$ cat src/rtl/operand_entry_pkg.sv
// Shared types and defaults for the operand entry path.
// Fixed state encodings are visible on the STATE output.
package operand_entry_pkg;

  localparam int DEBOUNCE_CYCLES_DEFAULT = 500000;

  typedef enum logic [1:0] {
    LOAD_A = 2'b00,
    LOAD_B = 2'b01,
    SHOW   = 2'b10
  } state_t;

endpackage

$ cat src/rtl/operand_entry_fsm_key_debouncer.sv
// Synchronises, debounces and edge-detects an active-low pushbutton.
// press is a single-cycle pulse on an accepted 1->0 level change.
module key_debouncer
  import operand_entry_pkg::*;
#(
  parameter int DEBOUNCE_CYCLES = DEBOUNCE_CYCLES_DEFAULT
) (
  input  logic clk,
  input  logic rst_n,
  input  logic key,
  output logic level,
  output logic press
);

  localparam int CNT_W = $clog2(DEBOUNCE_CYCLES + 1);
  localparam logic [CNT_W-1:0] CNT_LAST = CNT_W'(DEBOUNCE_CYCLES - 1);

  logic             sync1;
  logic             sync2;
  logic [CNT_W-1:0] cnt;
  logic [CNT_W-1:0] cnt_next;
  logic             level_next;
  logic             level_prev;

  // Stability counter: accept the synced level only after it has differed long enough
  always_comb begin
    cnt_next   = cnt;
    level_next = level;
    if (sync2 == level) begin
      cnt_next = {CNT_W{1'b0}};
    end else if (cnt == CNT_LAST) begin
      cnt_next   = {CNT_W{1'b0}};
      level_next = sync2;
    end else begin
      cnt_next = cnt + {{(CNT_W-1){1'b0}}, 1'b1};
    end
  end

  // Synchroniser, debounce state and registered falling-edge pulse
  always_ff @(posedge clk or negedge rst_n) begin
    if (!rst_n) begin
      sync1      <= 1'b1;
      sync2      <= 1'b1;
      cnt        <= {CNT_W{1'b0}};
      level      <= 1'b1;
      level_prev <= 1'b1;
      press      <= 1'b0;
    end else begin
      sync1      <= key;
      sync2      <= sync1;
      cnt        <= cnt_next;
      level      <= level_next;
      level_prev <= level;
      press      <= level_prev & ~level;
    end
  end

endmodule

$ cat src/rtl/operand_entry_fsm.sv
// Operand entry sequencer: loads A then B from SW on debounced KEY1 presses
// and holds a registered, carry-preserving sum for the display stage.
module operand_entry_fsm
  import operand_entry_pkg::*;
#(
  parameter int WIDTH           = 8,
  parameter int DEBOUNCE_CYCLES = DEBOUNCE_CYCLES_DEFAULT
) (
  input  logic             CLOCK_50,
  input  logic             KEY0,
  input  logic             KEY1,
  input  logic [WIDTH-1:0] SW,
  output logic [WIDTH-1:0] A,
  output logic [WIDTH-1:0] B,
  output logic [WIDTH:0]   SUM,
  output logic [1:0]       STATE,
  output logic             SUM_VALID
);

  state_t state;
  state_t next_state;
  logic   key_level;
  logic   key_press;
  logic   pressed;
  logic   load_a;
  logic   load_b;

  key_debouncer #(
    .DEBOUNCE_CYCLES(DEBOUNCE_CYCLES)
  ) u_key1 (
    .clk  (CLOCK_50),
    .rst_n(KEY0),
    .key  (KEY1),
    .level(key_level),
    .press(key_press)
  );

  // The pulse can only follow a fall, so qualifying with the level is a cheap guard
  assign pressed = key_press & ~key_level;
  assign STATE   = state;

  // Next-state and load-enable decode
  always_comb begin
    next_state = state;
    load_a     = 1'b0;
    load_b     = 1'b0;
    case (state)
      LOAD_A: begin
        if (pressed) begin
          load_a     = 1'b1;
          next_state = LOAD_B;
        end else begin
          next_state = LOAD_A;
        end
      end
      LOAD_B: begin
        if (pressed) begin
          load_b     = 1'b1;
          next_state = SHOW;
        end else begin
          next_state = LOAD_B;
        end
      end
      SHOW: begin
        if (pressed) begin
          load_a     = 1'b1;
          next_state = LOAD_B;
        end else begin
          next_state = SHOW;
        end
      end
      default: begin
        next_state = LOAD_A;
      end
    endcase
  end

  // State, operand and sum registers
  always_ff @(posedge CLOCK_50 or negedge KEY0) begin
    if (!KEY0) begin
      state     <= LOAD_A;
      A         <= {WIDTH{1'b0}};
      B         <= {WIDTH{1'b0}};
      SUM       <= {(WIDTH+1){1'b0}};
      SUM_VALID <= 1'b0;
    end else begin
      state <= next_state;
      if (load_a) begin
        A         <= SW;
        SUM_VALID <= 1'b0;
      end
      if (load_b) begin
        B         <= SW;
        SUM       <= {1'b0, A} + {1'b0, SW};
        SUM_VALID <= 1'b1;
      end
    end
  end

endmodule

$ cat config.mk
export PLATFORM = ihp-sg13g2
export DESIGN_NAME = operand_entry_fsm
export DESIGN_NICKNAME = d
export VERILOG_FILES = /design/src/rtl/operand_entry_pkg.sv /design/src/rtl/operand_entry_fsm_key_debouncer.sv /design/src/rtl/operand_entry_fsm.sv
export SDC_FILE = /design/constraint.sdc
export NUM_CORES = 1
export LEC_CHECK = 0
export ABC_AREA = 1
export BUFFER_PORTS_ARGS = -buffer_cell sg13g2_buf_2
export CAP_MARGIN = 20
export CORE_ASPECT_RATIO = 1.75
export CORE_MARGIN = 30
export CORE_UTILIZATION = 35
export DETAILED_ROUTE_END_ITERATION = 6
export PLACE_DENSITY = 0.57
export SYNTH_ARGS = -nofsm -noshare
export SYNTH_HDL_FRONTEND = slang
export SYNTH_SLANG_ARGS = --single-unit
export TNS_END_PERCENT = 50
$ cat constraint.sdc
create_clock -name CLOCK_50 -period 1.8 [get_ports CLOCK_50]
set_input_delay 0.18 -clock CLOCK_50 [delete_from_list [all_inputs] [get_ports CLOCK_50]]
set_output_delay 0.18 -clock CLOCK_50 [all_outputs]
set_load 0.02 [all_outputs]
# After elaboration in Yosys (flattened, before gate mapping)

Cells that the tools add are included.

Register bits: 52
Bits of input ports: 11
Output and inout bits: 28
Logic and storage cells: 36

$add $sub $neg: 2
Eq/ne operators: 4
Multiplexer cells: 11
Bitwise logic cells: 4
Reductions and logical operators: 4

Operators by type and width:

| operator                                            | count |
|---|---|
| two-way mux 19 bit                                  | 2 |
| adder 19 x 1 -> 19 bit, second input constant       | 1 |
| equality test 19 bit, second input constant         | 1 |
| adder 8 x 8 -> 9 bit                                | 1 |
| two-way mux 1 bit                                   | 6 |
| one-hot mux 2 bit (3 select lines)                  | 1 |
| two-way mux 2 bit                                   | 2 |
| bitwise AND 1 bit                                   | 2 |
| equality test 2 x 1 -> 1 bit, second input constant | 1 |
| equality test 2 bit, second input constant          | 1 |
| zero test 2 bit                                     | 1 |
| NOT 1 bit                                           | 2 |
| AND reduction 2 bit                                 | 1 |
| nonzero test 2 bit                                  | 1 |
| OR reduction 2 bit                                  | 1 |
| equality test 1 bit                                 | 1 |

# Longest topological paths before layout

Gate-level depths: netlist of run 1.

Depth after elaboration: 6
Mapped depth: 15
Gate-level depth less buffers: 15

# Hierarchy

Synthesis of run 1 repeated with hierarchy kept, for this count alone.

Cells, all modules: 253
Area total of the unflattened synthesis: 4300.1 µm²

By module, submodules not included:

| module            | instances | cells an instance | area each (µm²) | seq. area each (µm²) |
|---|---|---|---|---|
| operand_entry_fsm | 1         | 143               | 2405.9          | 1371.7 |
| key_debouncer     | 1         | 110               | 1894.2          | 1175.7 |

# Worst setup path after synthesis of run 1

No wires, ideal clock.

Path kind: register -> register
From: register u_key1.cnt[2]
To: register u_key1.cnt[17]
Setup time: 118 ps
Arrival time: 1332 ps
Data required time: 1682 ps
Slack: 350 ps
Stages on the path, launching flop included: 11
Buffers on the path: 0
Period minus slack after synthesis: 1450 ps
Cells stage by stage: dfrbpq_1 inv_8 nor3_2 nand4_1 nor3_2 nand4_1 nor2_2 nand3_1 nor3_2 nor2_1 nor2_2

Longest elaborated chain between the ends: 3
Elaborated cells on any way between the ends: 4
Classes of those cells: add/sub: 1; eq/ne: 1; mux: 2

Ends and longest elaborated chain:

| what                                                           | line                                                                         | source |
|---|---|---|
| start, declared                                                | operand_entry_fsm_key_debouncer.sv:20                                        | `logic [CNT_W-1:0] cnt;` |
| start signal, assigned                                         | operand_entry_fsm_key_debouncer.sv:44                                        | `cnt <= {CNT_W{1'b0}};` |
| start signal, assigned                                         | operand_entry_fsm_key_debouncer.sv:51                                        | `cnt <= cnt_next;` |
| adder 19 x 1 -> 19 bit or equality test 19 bit (tied branches) | operand_entry_fsm_key_debouncer.sv:35, operand_entry_fsm_key_debouncer.sv:31 |  |
| two-way mux 19 bit *                                           | operand_entry_fsm_key_debouncer.sv:31                                        | `end else if (cnt == CNT_LAST) begin` |
| two-way mux 19 bit *                                           | operand_entry_fsm_key_debouncer.sv:29                                        | `if (sync2 == level) begin` |
| via u_key1.cnt_next[17]                                        | operand_entry_fsm_key_debouncer.sv:21                                        | `logic [CNT_W-1:0] cnt_next;` |

Mark *: on every way through the listed nets, which the timed path passes. The rest lies on a longest branch.
A chain may end at the register's enable or synchronous reset.

# Worst setup path after layout of run 1

Same ends and word-level chain as after synthesis.

==> results.md, run 1 <==
- Drt drc: 0
- Max_slew headroom: 82.3%
- CTS root buffer: buf_8
- Vias in the first global route: 1759
- Sw Ratio: 14.3%
- Syn Nets: 234
- Max Slew Vio Count: 0
- Synth area leaders: dfrbpq_1 61%, mux2_1 7.3%, nand2_1 5.0%
- Critical Path, Cell by Cell: inv_8 -> nor3_2 -> nand4_1 -> nor3_2 -> nand4_1 -> buf_4 -> nor2_2 -> nand3_1 -> nor3_2 -> nor2_1 -> nor2_2
- Worst path bufs/invs: 2
- Synth unique cells: 22
- Wire length on Metal2: 3900 um
- Ys flop type: dfrbpq_1
- Routed vias: approximately 1.6k
- Worst-Skew Late Latency: 0.18 ns
- Register area share after synthesis: 60.6%
- Setup Skew: 0.00484 ns
- Initial antenna violation count: 0
- Number of setup violations in the final report: 0
- Vias per inst: 5.71
- CTS Sinks: 52
- Seq pwr share: 68.5%
- Area Growth Syn to Fin: 16.2%
- Startpoint type of the worst setup path: register
- CP most frequent cell: nor3_2
- Lkg Pwr: 459 nW
- Post-synth top area cell: dfrbpq_1
- Max stage delay on crit path: approximately 0.24 ns
- Pwr dens: ~460 mW/mm^2
- Min Hold Slack: 0.107 ns
- Final Cycle Share: 86.9%
- Final ANT Viol Nets: 0
- Number of core rows: 38
- Slowest cell on crit path: dfrbpq_1
- Crit path from: u_key1.cnt[2]
- Total Wirelength: a little over 7000 um
- Commonest non-fill, non-tap cells in the layout: 52 x dfrbpq_1, 39 x buf_2, 29 x nand2_1, 27 x nor2_1, 26 x inv_1
- Clk buf depth: 2
- Max Cap Viol: 0
- Worst Path Max Fanout: 4
- HP Class: in2reg
- Most common cell after layout, fill and taps aside: dfrbpq_1
- Tapcells: 0
- F_max: 0.639 GHz
- Largest delay share family, worst path: simple AND/OR/NAND/NOR gates
- Port bufs: 38
- RD Place Congestion: 0.515
- Post-synthesis cell area: 0.00420 sq mm
- Syn_area_per_cell: between 15 and 20 sq um
- Syn. warnings: 1
- Placeable Area: between 0.01 and 0.015 sq mm
- Hold Path Origin: KEY1
- Worst Path Class, Setup: reg2reg
- Worst vdd ir: between 0.003 and 0.004 V
- Layout filler cell count: 728
- Clock share of power: 29.3%
- Critical Path AT: approximately 1.6 ns
- # H-tree levels: 3
- Pwr Total: 2.25 mW
- Metal4 wire len: around 90 um
- NetSw: 0.321 mW
- CTS tree: built
- Die ar.: 0.0293 sq mm
- Number of buffers created by CTS: 9
- WL Metal3: 3200 um
- Yosys reg bits: 52
- Number of hold buffers added after cts: 0
- Die width: roughly 140 um
- Drt pass-1 iters: 4
- 1st-iter DRT viols: between 50 and 60
- Initial core utilization: 35.4%
- Setup TNS: 0 ns
- Post-synthesis cell count: 223
- Post-DP HPWL: 5650 um
- Antenna cells: 0
- Req. time, crit path: 1.86 ns
- Clock Pin Slew Worst Setup and Hold Paths: roughly 0.030 ns
- Final hold violation count: 0
- Run status: completed
- Min Tclk post-route: 1.56 ns
- Max-fanout violation count: 0
- Wire length per cell: about 25 um
- Layout cell share with drive strength beyond 1: roughly a fifth
- CTS resizes: 0
- Top-area cell type share of the netlist area: about three fifths
- Worst r2r src: u_key1.cnt[2]
- RSZ-0062 raised after global routing: false
- Global route overflow: 0
- First-pass GRT wire length: roughly 11000 um
- I/O Pins: 39
- Chip height: approximately 200 um
- Combinational power share: 2.2%
- Internal: around 1.9 mW
- Worst-margin pin slew: between 0.4 and 0.5 ns
- Pin count of the biggest net entering global routing: 9
- Final net count: between 200 and 300
- GRT Util Overall: 3.55%
- CP Capture Type: register
-- worst register-to-register path: stages, from the launching register on --
cell	delay [ns]
dfrbpq_1	0.24
inv_8	0.04
nor3_2	0.13
nand4_1	0.18
nor3_2	0.15
nand4_1	0.15
buf_4	0.11
nor2_2	0.07
nand3_1	0.16
nor3_2	0.12
nor2_1	0.06
nor2_2	0.04
-- kinds of logic after synthesis --
family | Yosys count | synth area share (%)
AOI/OAI and AO/OA | 17 | 3.88
xor gates and xnor gates | 14 | 4.83
DFF | 52 | 60.6
and+or+nand+nor | 97 | 19.6
muxes | 17 | 7.34
buffers and inverters | 26 | 3.80
-- cells in the mapped netlist (3+ instances only) --
| cell | number |
|---|---|
| buf_1 | 3 |
| nor2b_1 | 5 |
| nor2_1 | 27 |
| dfrbpq_1 | 52 |
| xnor2_1 | 6 |
| nor3_1 | 16 |
| mux2_1 | 17 |
| nand4_1 | 4 |
| o21ai_1 | 4 |
| inv_1 | 22 |
| nand3_1 | 6 |
| nand2_1 | 29 |
| nor3_2 | 3 |
| nor4_1 | 3 |
| xor2_1 | 8 |
| a21oi_1 | 10 |
-- repair_timing --
action,CTS,global route
endpoints found under the setup margin,0,3
endpoints found under the hold margin,0,0
setup buffers,0,2
-- flip-flops by register name (all words and copies together) (netlist names) --
register,count
A,8
B,8
STATE,2
SUM,9
SUM_VALID,1
u_key1.cnt,19
u_key1.level,1
u_key1.level_prev,1
u_key1.press,1
u_key1.sync1,1
u_key1.sync2,1
-- path summary, 6_finish.rpt --
path | slack [ns] | endpoint | depth (start not counted)
worst max register to register | 0.24 | u_key1.cnt[17] | 11
worst min-delay path | 0.11 | u_key1.sync1 | 2
max in group asynchronous | 1.02 | A[1] | 3
min in group asynchronous | 0.25 | u_key1.level_prev | 1
worst max-delay path | 0.24 | u_key1.cnt[17] | 11
worst min register to register | 0.19 | u_key1.sync2 | 0
-- per-stage QoR --
stage,worst slack (ns),utilization [%],std cells,cell area (sq um)
floorplan,0.350,-,223,4200
global placement,0.189,39.0,272,4630
detailed placement,0.164,39.0,272,4630
CTS,0.153,41.0,285,4860
global route,0.00733,41.2,287,4890
finish,0.236,41.2,287,4890
-- area by class of cell --
class                   instances  area, sq um  area share [%]
inverters                      23          138            2.82
clock inverters                 4         21.8           0.446
multi-input cells             145         1500            30.6
repair buffers                 54          470            9.62
flip-flops and latches         52         2550            52.1
clock buffers                   9          212            4.34
-- per-layer routing --
metal   share of wire, %  GRT usage (%)  vias to the layer above
Metal5                 0              0                        -
Metal4               1.3              0                        0
Metal3                45           5.38                       14
Metal2                54           9.19                      718
Metal1                 -              -                      908
-- power groups by stage --
stage | Sequential (mW) | Clock, mW | Combinational, mW
floorplan | 1.56 | 0 | 0.0173
global placement | 1.56 | 0 | 0.0509
detailed placement | 1.56 | 0 | 0.0514
CTS | 1.54 | 0.677 | 0.0514
global route | 1.54 | 0.708 | 0.0569
finish | 1.54 | 0.660 | 0.0499
No activity file was read; power rests on OpenSTA's default activity.
==> run 2, diff against run 1 <==
--- a/config.mk
+++ b/config.mk
@@ -5,15 +5,16 @@
 export SDC_FILE = /design/constraint.sdc
 export NUM_CORES = 1
 export LEC_CHECK = 0
-export ABC_AREA = 1
+export ABC_AREA = 0
 export BUFFER_PORTS_ARGS = -buffer_cell sg13g2_buf_2
 export CAP_MARGIN = 20
 export CORE_ASPECT_RATIO = 1.75
 export CORE_MARGIN = 30
 export CORE_UTILIZATION = 35
 export DETAILED_ROUTE_END_ITERATION = 6
-export PLACE_DENSITY = 0.57
+export PLACE_DENSITY = 0.56
 export SYNTH_ARGS = -nofsm -noshare
 export SYNTH_HDL_FRONTEND = slang
+export SYNTH_HIERARCHICAL = 1
 export SYNTH_SLANG_ARGS = --single-unit
 export TNS_END_PERCENT = 50
==> results.md, run 2 <==
- Run status: completed
- Global route overflow: 0
- Pwr Total: roughly 2.3 mW
- Slowest cell on crit path: a221oi_1
- Syn. warnings: 4
- Max_slew headroom: 85.5%
- Post-DP HPWL: 6240 um
- Area Growth Syn to Fin: 13.1%
- Lkg Pwr: 493 nW
- Number of hold buffers added after cts: 0
- Chip height: approximately 210 um
- CTS root buffer: buf_8
- Top-area cell type share of the netlist area: 55.9%
- CP Capture Type: register
- CTS resizes: 0
- Final net count: 307
- Number of buffers created by CTS: 9
- Inst Count DP: 285
- NetSw: 0.337 mW
- Top sig layer: Metal4
- Final hold violation count: 0
- Sw Ratio: between 10% and 20%
- Combinational power share: 3.2%
- Buffer count from post-CTS setup fixing: 0
- Tapcells: 0
- HP Class: in2reg
- Metal4 wire len: 68 um
- Pwr dens: 442 mW/mm^2
- Worst-Skew Late Latency: about 0.17 ns
- WL Metal3: approximately 3500 um
- Clock share of power: between 20% and 30%
- R2r setup slk: 0.56 ns
- R2R cell count: 6
- Pre-CTS setup slack: 0.552 ns
- Max FFs per register: 19
- # H-tree levels: 3
- Wire length on Metal2: 4400 um
- Post-synth top area cell: dfrbpq_1
- Final Cycle Share: approximately 69%
- Clock Pin Slew Worst Setup and Hold Paths: about 0.03 ns
- CTS tree: built
- Critical Path AT: approximately 1.3 ns
- First-pass GRT wire length: about 13000 um
- Die width: approximately 150 um
- Seq pwr share: 67.8%
- Max Slew Vio Count: 0
- Antenna cells: 0
- Startpoint type of the worst setup path: register
- CTS Sinks: 52
- 1st-iter DRT viols: 50
- Total Wirelength: 8020 um
- RSZ-0062 raised after global routing: false
- Vias per inst: 6.11
- Worst Hold Depth: 2
- Drt pass-1 iters: 4
- Min-Delay Endpoint: u_key1/sync1
- Initial antenna violation count: 0
- Commonest non-fill, non-tap cells in the layout: 52 x dfrbpq_1, 40 x buf_2, 27 x xnor2_1, 26 x nor2_1, 21 x nand2_1
- Post-synthesis cell area: 0.00455 sq mm
- Final core occ: approximately 41%
- Worst-margin pin slew: 0.364 ns
- F_max: 0.805 GHz
- Vias in the first global route: 1874
- Internal: 1.94 mW
- Largest register by flop count: u_key1/cnt
- Routed vias: 1822
- Layout cell share with drive strength beyond 1: 17.1%
- Setup TNS: 0 ns
- Top-count cell post-synth: dfrbpq_1
- Most common cell after layout, fill and taps aside: dfrbpq_1
- Req. time, crit path: between 1.5 and 2 ns
- Hold Path Origin: KEY1
- GRT Util Overall: 3.68%
- Drt drc: 0
- Critical Path, Cell by Cell: and3_1 -> a221oi_1 -> a221oi_1 -> o21ai_1 -> xnor2_1 -> o21ai_1
- Syn_area_per_cell: 18.9 sq um
- Die ar.: ~0.031 sq mm
- Top Registers: u_key1/cnt: 19 flops, SUM: 9 flops
- Max Cap Viol: 0
- Final ANT Viol Nets: 0
- I/O Pins: 39
- Synth area leaders: dfrbpq_1 56%, xnor2_1 8.6%, mux2_1 5.2%
- Post-synth top cells: 52 x dfrbpq_1, 27 x xnor2_1, 26 x nor2_1, 21 x nand2_1, 19 x o21ai_1
- Setup Skew: ~0.0027 ns
- Min Tclk post-route: 1.24 ns
- Number of core rows: 39
- Pin count of the biggest net entering global routing: 9
- Worst vdd ir: just over 0.004 V
- RD Place Congestion: 0.513
- Yosys reg bits: 52
- Ys flop type: dfrbpq_1
- Wire length per cell: roughly 27 um
- Worst Path Max Fanout: 7
- Placeable Area: 0.0127 sq mm
- Initial core utilization: 36.0%
- Worst Path Class, Setup: reg2reg
- FF-to-FF End: SUM[5]
- Register area share after synthesis: 55.9%
- Max-fanout violation count: 0
- Synth unique cells: 29
- Finished Layout Cells: 298
- Post-synthesis cell count: 241
- Clk buf depth: 2
- Max stage delay on crit path: 0.27 ns
- Worst Slack Setup Final: 0.557 ns
- Number of setup violations in the final report: 0
- Port bufs: 38
- Syn Nets: between 200 and 300
- Worst r2r src: A[0]
[run 2: cell types whose count changed after synthesis, moves of 8 or more]
cell and delta:
nor3_1 -12, nand2_1 -8, inv_1 -12, xnor2_1 +21, o21ai_1 +15
[run 2: worst max-delay path: cells and delay by family (launching register included)]
kind | cells | cell delay, ns
compound gates | 4 | 0.58
flops | 1 | 0.26
simple gates | 1 | 0.17
xor+xnor | 1 | 0.11
[run 2: worst max-delay path by stage]
stage	startpoint	end	slack [ns]
final	A[0]	SUM[5]	0.56
after global routing	A[0]	SUM[5]	0.47
after CTS	u_key1/cnt[0]	u_key1/cnt[8]	0.56
after detailed placement	SW[0]	SUM[5]	0.55
after global placement	SW[0]	SUM[5]	0.60
after floorplan	A[0]	SUM[5]	0.67
[run 2: layer usage]
layer | vias to the layer above | GRT usage, %
Metal1 | 980 | -
Metal2 | 833 | 9.33
Metal3 | 9 | 5.77
Metal4 | 0 | 0
Metal5 | - | 0
[run 2: through the flow]
stage | hold slack (ns) | cell area, sq um
5_1_grt | 0.101 | 5150
2_1_floorplan | 0.184 | 4550
3_3_place_gp | 0.185 | 4920
4_1_cts | 0.101 | 5150
6_report | 0.113 | 5150
3_5_place_dp | 0.185 | 4920
[run 2: layout make-up]
cell class,instances,area [sq um]
clock buffer,9,212
timing repair buffer,52,450
clock inverter,4,21.8
sequential,52,2550
inverter,10,54.4
multi-input combinational,171,1860
fill,782,7520
[run 2: cell families after synthesis]
logic type / after synthesis / share of synthesized area, %
AO/OA/AOI/OAI: 33 / 7.17
XOR/XNOR: 32 / 10.2
buffers and inverters: 18 / 3.15
flip-flops: 52 / 55.9
multiplexers: 15 / 6.06
AND/OR/NAND/NOR: 91 / 17.5
[run 2: power groups by stage]
stage               logic, mW  clock network, mW  registers (mW)
floorplan              0.0284                  0            1.56
global placement       0.0750                  0            1.56
detailed placement     0.0750                  0            1.56
CTS                    0.0759              0.684            1.54
global route           0.0823              0.727            1.54
finish                 0.0734              0.660            1.54
==> run 3, diff against run 2 <==
--- a/config.mk
+++ b/config.mk
@@ -5,7 +5,7 @@
 export SDC_FILE = /design/constraint.sdc
 export NUM_CORES = 1
 export LEC_CHECK = 0
-export ABC_AREA = 0
+export ABC_AREA = 1
 export BUFFER_PORTS_ARGS = -buffer_cell sg13g2_buf_2
 export CAP_MARGIN = 20
 export CORE_ASPECT_RATIO = 1.75
==> constraint.sdc (replaced) <==
create_clock -name CLOCK_50 -period 1.17 [get_ports CLOCK_50]
set_input_delay 0.117 -clock CLOCK_50 [delete_from_list [all_inputs] [get_ports CLOCK_50]]
set_output_delay 0.117 -clock CLOCK_50 [all_outputs]
set_load 0.02 [all_outputs]
==> results.md, run 3 <==
- Run status: complete, but fails checks
- Failing checks: negative setup slack
- Worst Path Class, Setup: reg2reg
- Antenna cells: 0
- Placeable Area: 0.0120 sq mm
- Setup TNS: -1.06 ns
- Final hold violation count: 0
- Worst path bufs/invs: 2
- Area Growth Syn to Fin: 23.8%
- Die width: 144 um
- Worst-Skew Late Latency: 0.18 ns
- Number of hold buffers added after cts: 0
- Min-Delay Endpoint: u_key1/sync1
- Post-synthesis compound-gate area fraction: 5.99%
- 1st-iter DRT viols: 53
- Yosys reg bits: 52
- Max Slew Vio Count: 0
- Synth unique cells: 25
- Hold Path Origin: KEY1
- Most common cell after layout, fill and taps aside: dfrbpq_1
- Dominant combinational cell family by area after synthesis: simple AND/OR/NAND/NOR gates
- Min Hold Slack: 0.0432 ns
- Top Registers: u_key1/cnt: 19 flops, SUM: 9 flops
- First-pass GRT wire length: 12500 um
- Worst Hold Depth: 2
- Post-synthesis mux area share: 0.422%
- Number of buffers created by CTS: 9
- Layout cell share with drive strength beyond 1: 24.1%
- R2R cell count: 10
- Max FFs per register: 19
- Startpoint type of the worst setup path: register
- Die ar.: about 0.03 sq mm
- Pre-CTS setup slack: -0.239 ns
- Lkg Pwr: 439 nW
- Post-synth top area cell: dfrbpq_1
- Top-count cell post-synth: dfrbpq_1
- Layout filler cell count: 750
- # H-tree levels: 3
- R2r setup slk: -0.22 ns
- Final net count: 363
- Port bufs: 38
- Max_slew headroom: 91.9%
- Worst r2r src: u_key1/cnt[1]
- Commonest non-fill, non-tap cells in the layout: 49 x dfrbpq_1, 47 x buf_1, 47 x buf_2, 46 x nor2_1, 36 x inv_1
- F_max: 0.720 GHz
- Post-synthesis simple-gate area fraction: 24.3%
- Final core occ: between 40% and 50%
- CP Capture Type: register
- Pwr Total: between 3 and 4 mW
- Vias in the first global route: 2066
- Pin count of the biggest net entering global routing: 9
- Number of core rows: 38
- Ys flop type: dfrbpq_1
- CP most frequent cell: nor3_2
- GRT Util Overall: 3.85%
- Req. time, crit path: 1.23 ns
- Top sig layer: Metal4
- Pwr dens: 652 mW/mm^2
- CTS root buffer: buf_8
- RD Place Congestion: 0.519
- Drt pass-1 iters: 4
- Register area share after synthesis: 59.2%
- XOR/XNOR Fraction of Synth Area: 4.73%
- Critical Path AT: 1.44 ns
- Post-synth top cells: 52 x dfrbpq_1, 48 x nor2_1, 32 x inv_1, 23 x a21oi_1, 21 x nand2_1
- RSZ-0062 raised after global routing: true
- Clock Pin Slew Worst Setup and Hold Paths: 0.03 ns
- Min Tclk post-route: about 1.4 ns
- Final Cycle Share: 119%
- Syn. warnings: 4
- Initial core utilization: 35.8%
- Syn_area_per_cell: 17.0 sq um
- Max-fanout violation count: 0
- I/O Pins: 39
- Vias per inst: ~5.4
- Largest register by flop count: u_key1/cnt
- Max stage delay on crit path: 0.18 ns
- Synth area leaders: dfrbpq_1 59%, nor2_1 8.1%, a21oi_1 4.9%
- Wire length per cell: approximately 22 um
- Drt drc: 0
- Global route overflow: 0
- Total Wirelength: 7760 um
- Initial antenna violation count: 0
- Tapcells: 0
- Chip height: 207 um
- Worst vdd ir: approximately 0.0050 V
- Clk buf depth: 2
- CTS Sinks: 52
- Syn Nets: 264
- Max Cap Viol: 0
- Largest delay share family, worst path: simple AND/OR/NAND/NOR gates
- Final ANT Viol Nets: 0
- HP Class: in2reg
- Slowest cell on crit path: dfrbpq_1
- Top-area cell type share of the netlist area: 59.2%
- Worst Path Max Fanout: 4
- WL Metal3: roughly 3400 um
- FF-to-FF End: u_key1/cnt[15]
- Routed vias: between 1.5k and 2k
- Critical Path, Cell by Cell: nand3_1 -> nor3_2 -> nand4_1 -> nor3_2 -> nand4_1 -> nor3_2 -> buf_2 -> buf_1 -> o21ai_1 -> nor2_1
- Post-synthesis cell count: 253
- Number of setup violations in the final report: 8
- Worst-margin pin slew: 0.202 ns
- Post-synthesis cell area: approximately 0.0043 sq mm
- Metal4 wire len: 90 um
- Setup Skew: 0.00288 ns
- Post-DP HPWL: 6160 um
- Wire length on Metal2: approximately 4200 um
- Worst Slack Setup Final: -0.219 ns
- CTS tree: built
run 3: where the power goes:
group	internal [mW]	total, mW	switching, mW
clock	0.605	1.05	0.449
combinational	0.0503	0.125	0.0745
sequential	2.29	2.29	0.00259
total	2.94	3.47	0.526
run 3: what timing repair did:
action,CTS,global route
endpoints found under the setup margin,11,16
pin swaps,1,3
setup buffers,1,0
gates resized for setup,4,6
run 3: final cells by class:
type | count | area (sq um) | area share, %
multi-input combinational | 164 | 1550 | 29.1
clock inverter | 4 | 21.8 | 0.409
sequential | 52 | 2550 | 48.0
clock buffer | 12 | 234 | 4.40
inverter | 32 | 174 | 3.27
timing repair buffer | 93 | 793 | 14.9
run 3: cell families (layout without fill, tap and decap cells):
logic type      Yosys count  count (layout)
buf+inv                  37             141
simple gates            121             121
mux                       1               1
compound gates           28              28
flops                    52              52
xor+xnor                 14              14
run 3: layer usage:
metal	track usage (%)	vias up
Metal1	-	1053
Metal2	9.85	858
Metal3	5.95	25
Metal4	0	0
Metal5	0	-
run 3: worst register-to-register path, stage delays in order (launching register included):
cell and delay, ns:
dfrbpq_1 0.18, nand3_1 0.12, nor3_2 0.10, nand4_1 0.16, nor3_2 0.10, nand4_1 0.15
nor3_2 0.13, buf_2 0.12, buf_1 0.07, o21ai_1 0.06, nor2_1 0.07
run 3: worst max path at each step:
stage	startpoint	to	slack (ns)	cells past startpoint
final	u_key1/cnt[1]	u_key1/cnt[15]	-0.22	10
after floorplan	u_key1/cnt[1]	u_key1/cnt[18]	-0.32	9
after global placement	u_key1/cnt[1]	u_key1/cnt[15]	-0.19	10
after detailed placement	u_key1/cnt[1]	u_key1/cnt[15]	-0.24	10
after global routing	u_key1/cnt[1]	u_key1/cnt[15]	-0.38	10
after CTS	u_key1/cnt[1]	u_key1/cnt[15]	-0.24	10
run 3: through the flow:
| step | std cells | area (sq um) |
|---|---|---|
| 2_1_floorplan | 253 | 4300 |
| 3_3_place_gp | 340 | 5030 |
| 3_5_place_dp | 340 | 5030 |
| 4_1_cts | 357 | 5300 |
| 5_1_grt | 357 | 5320 |
| 6_report | 357 | 5320 |
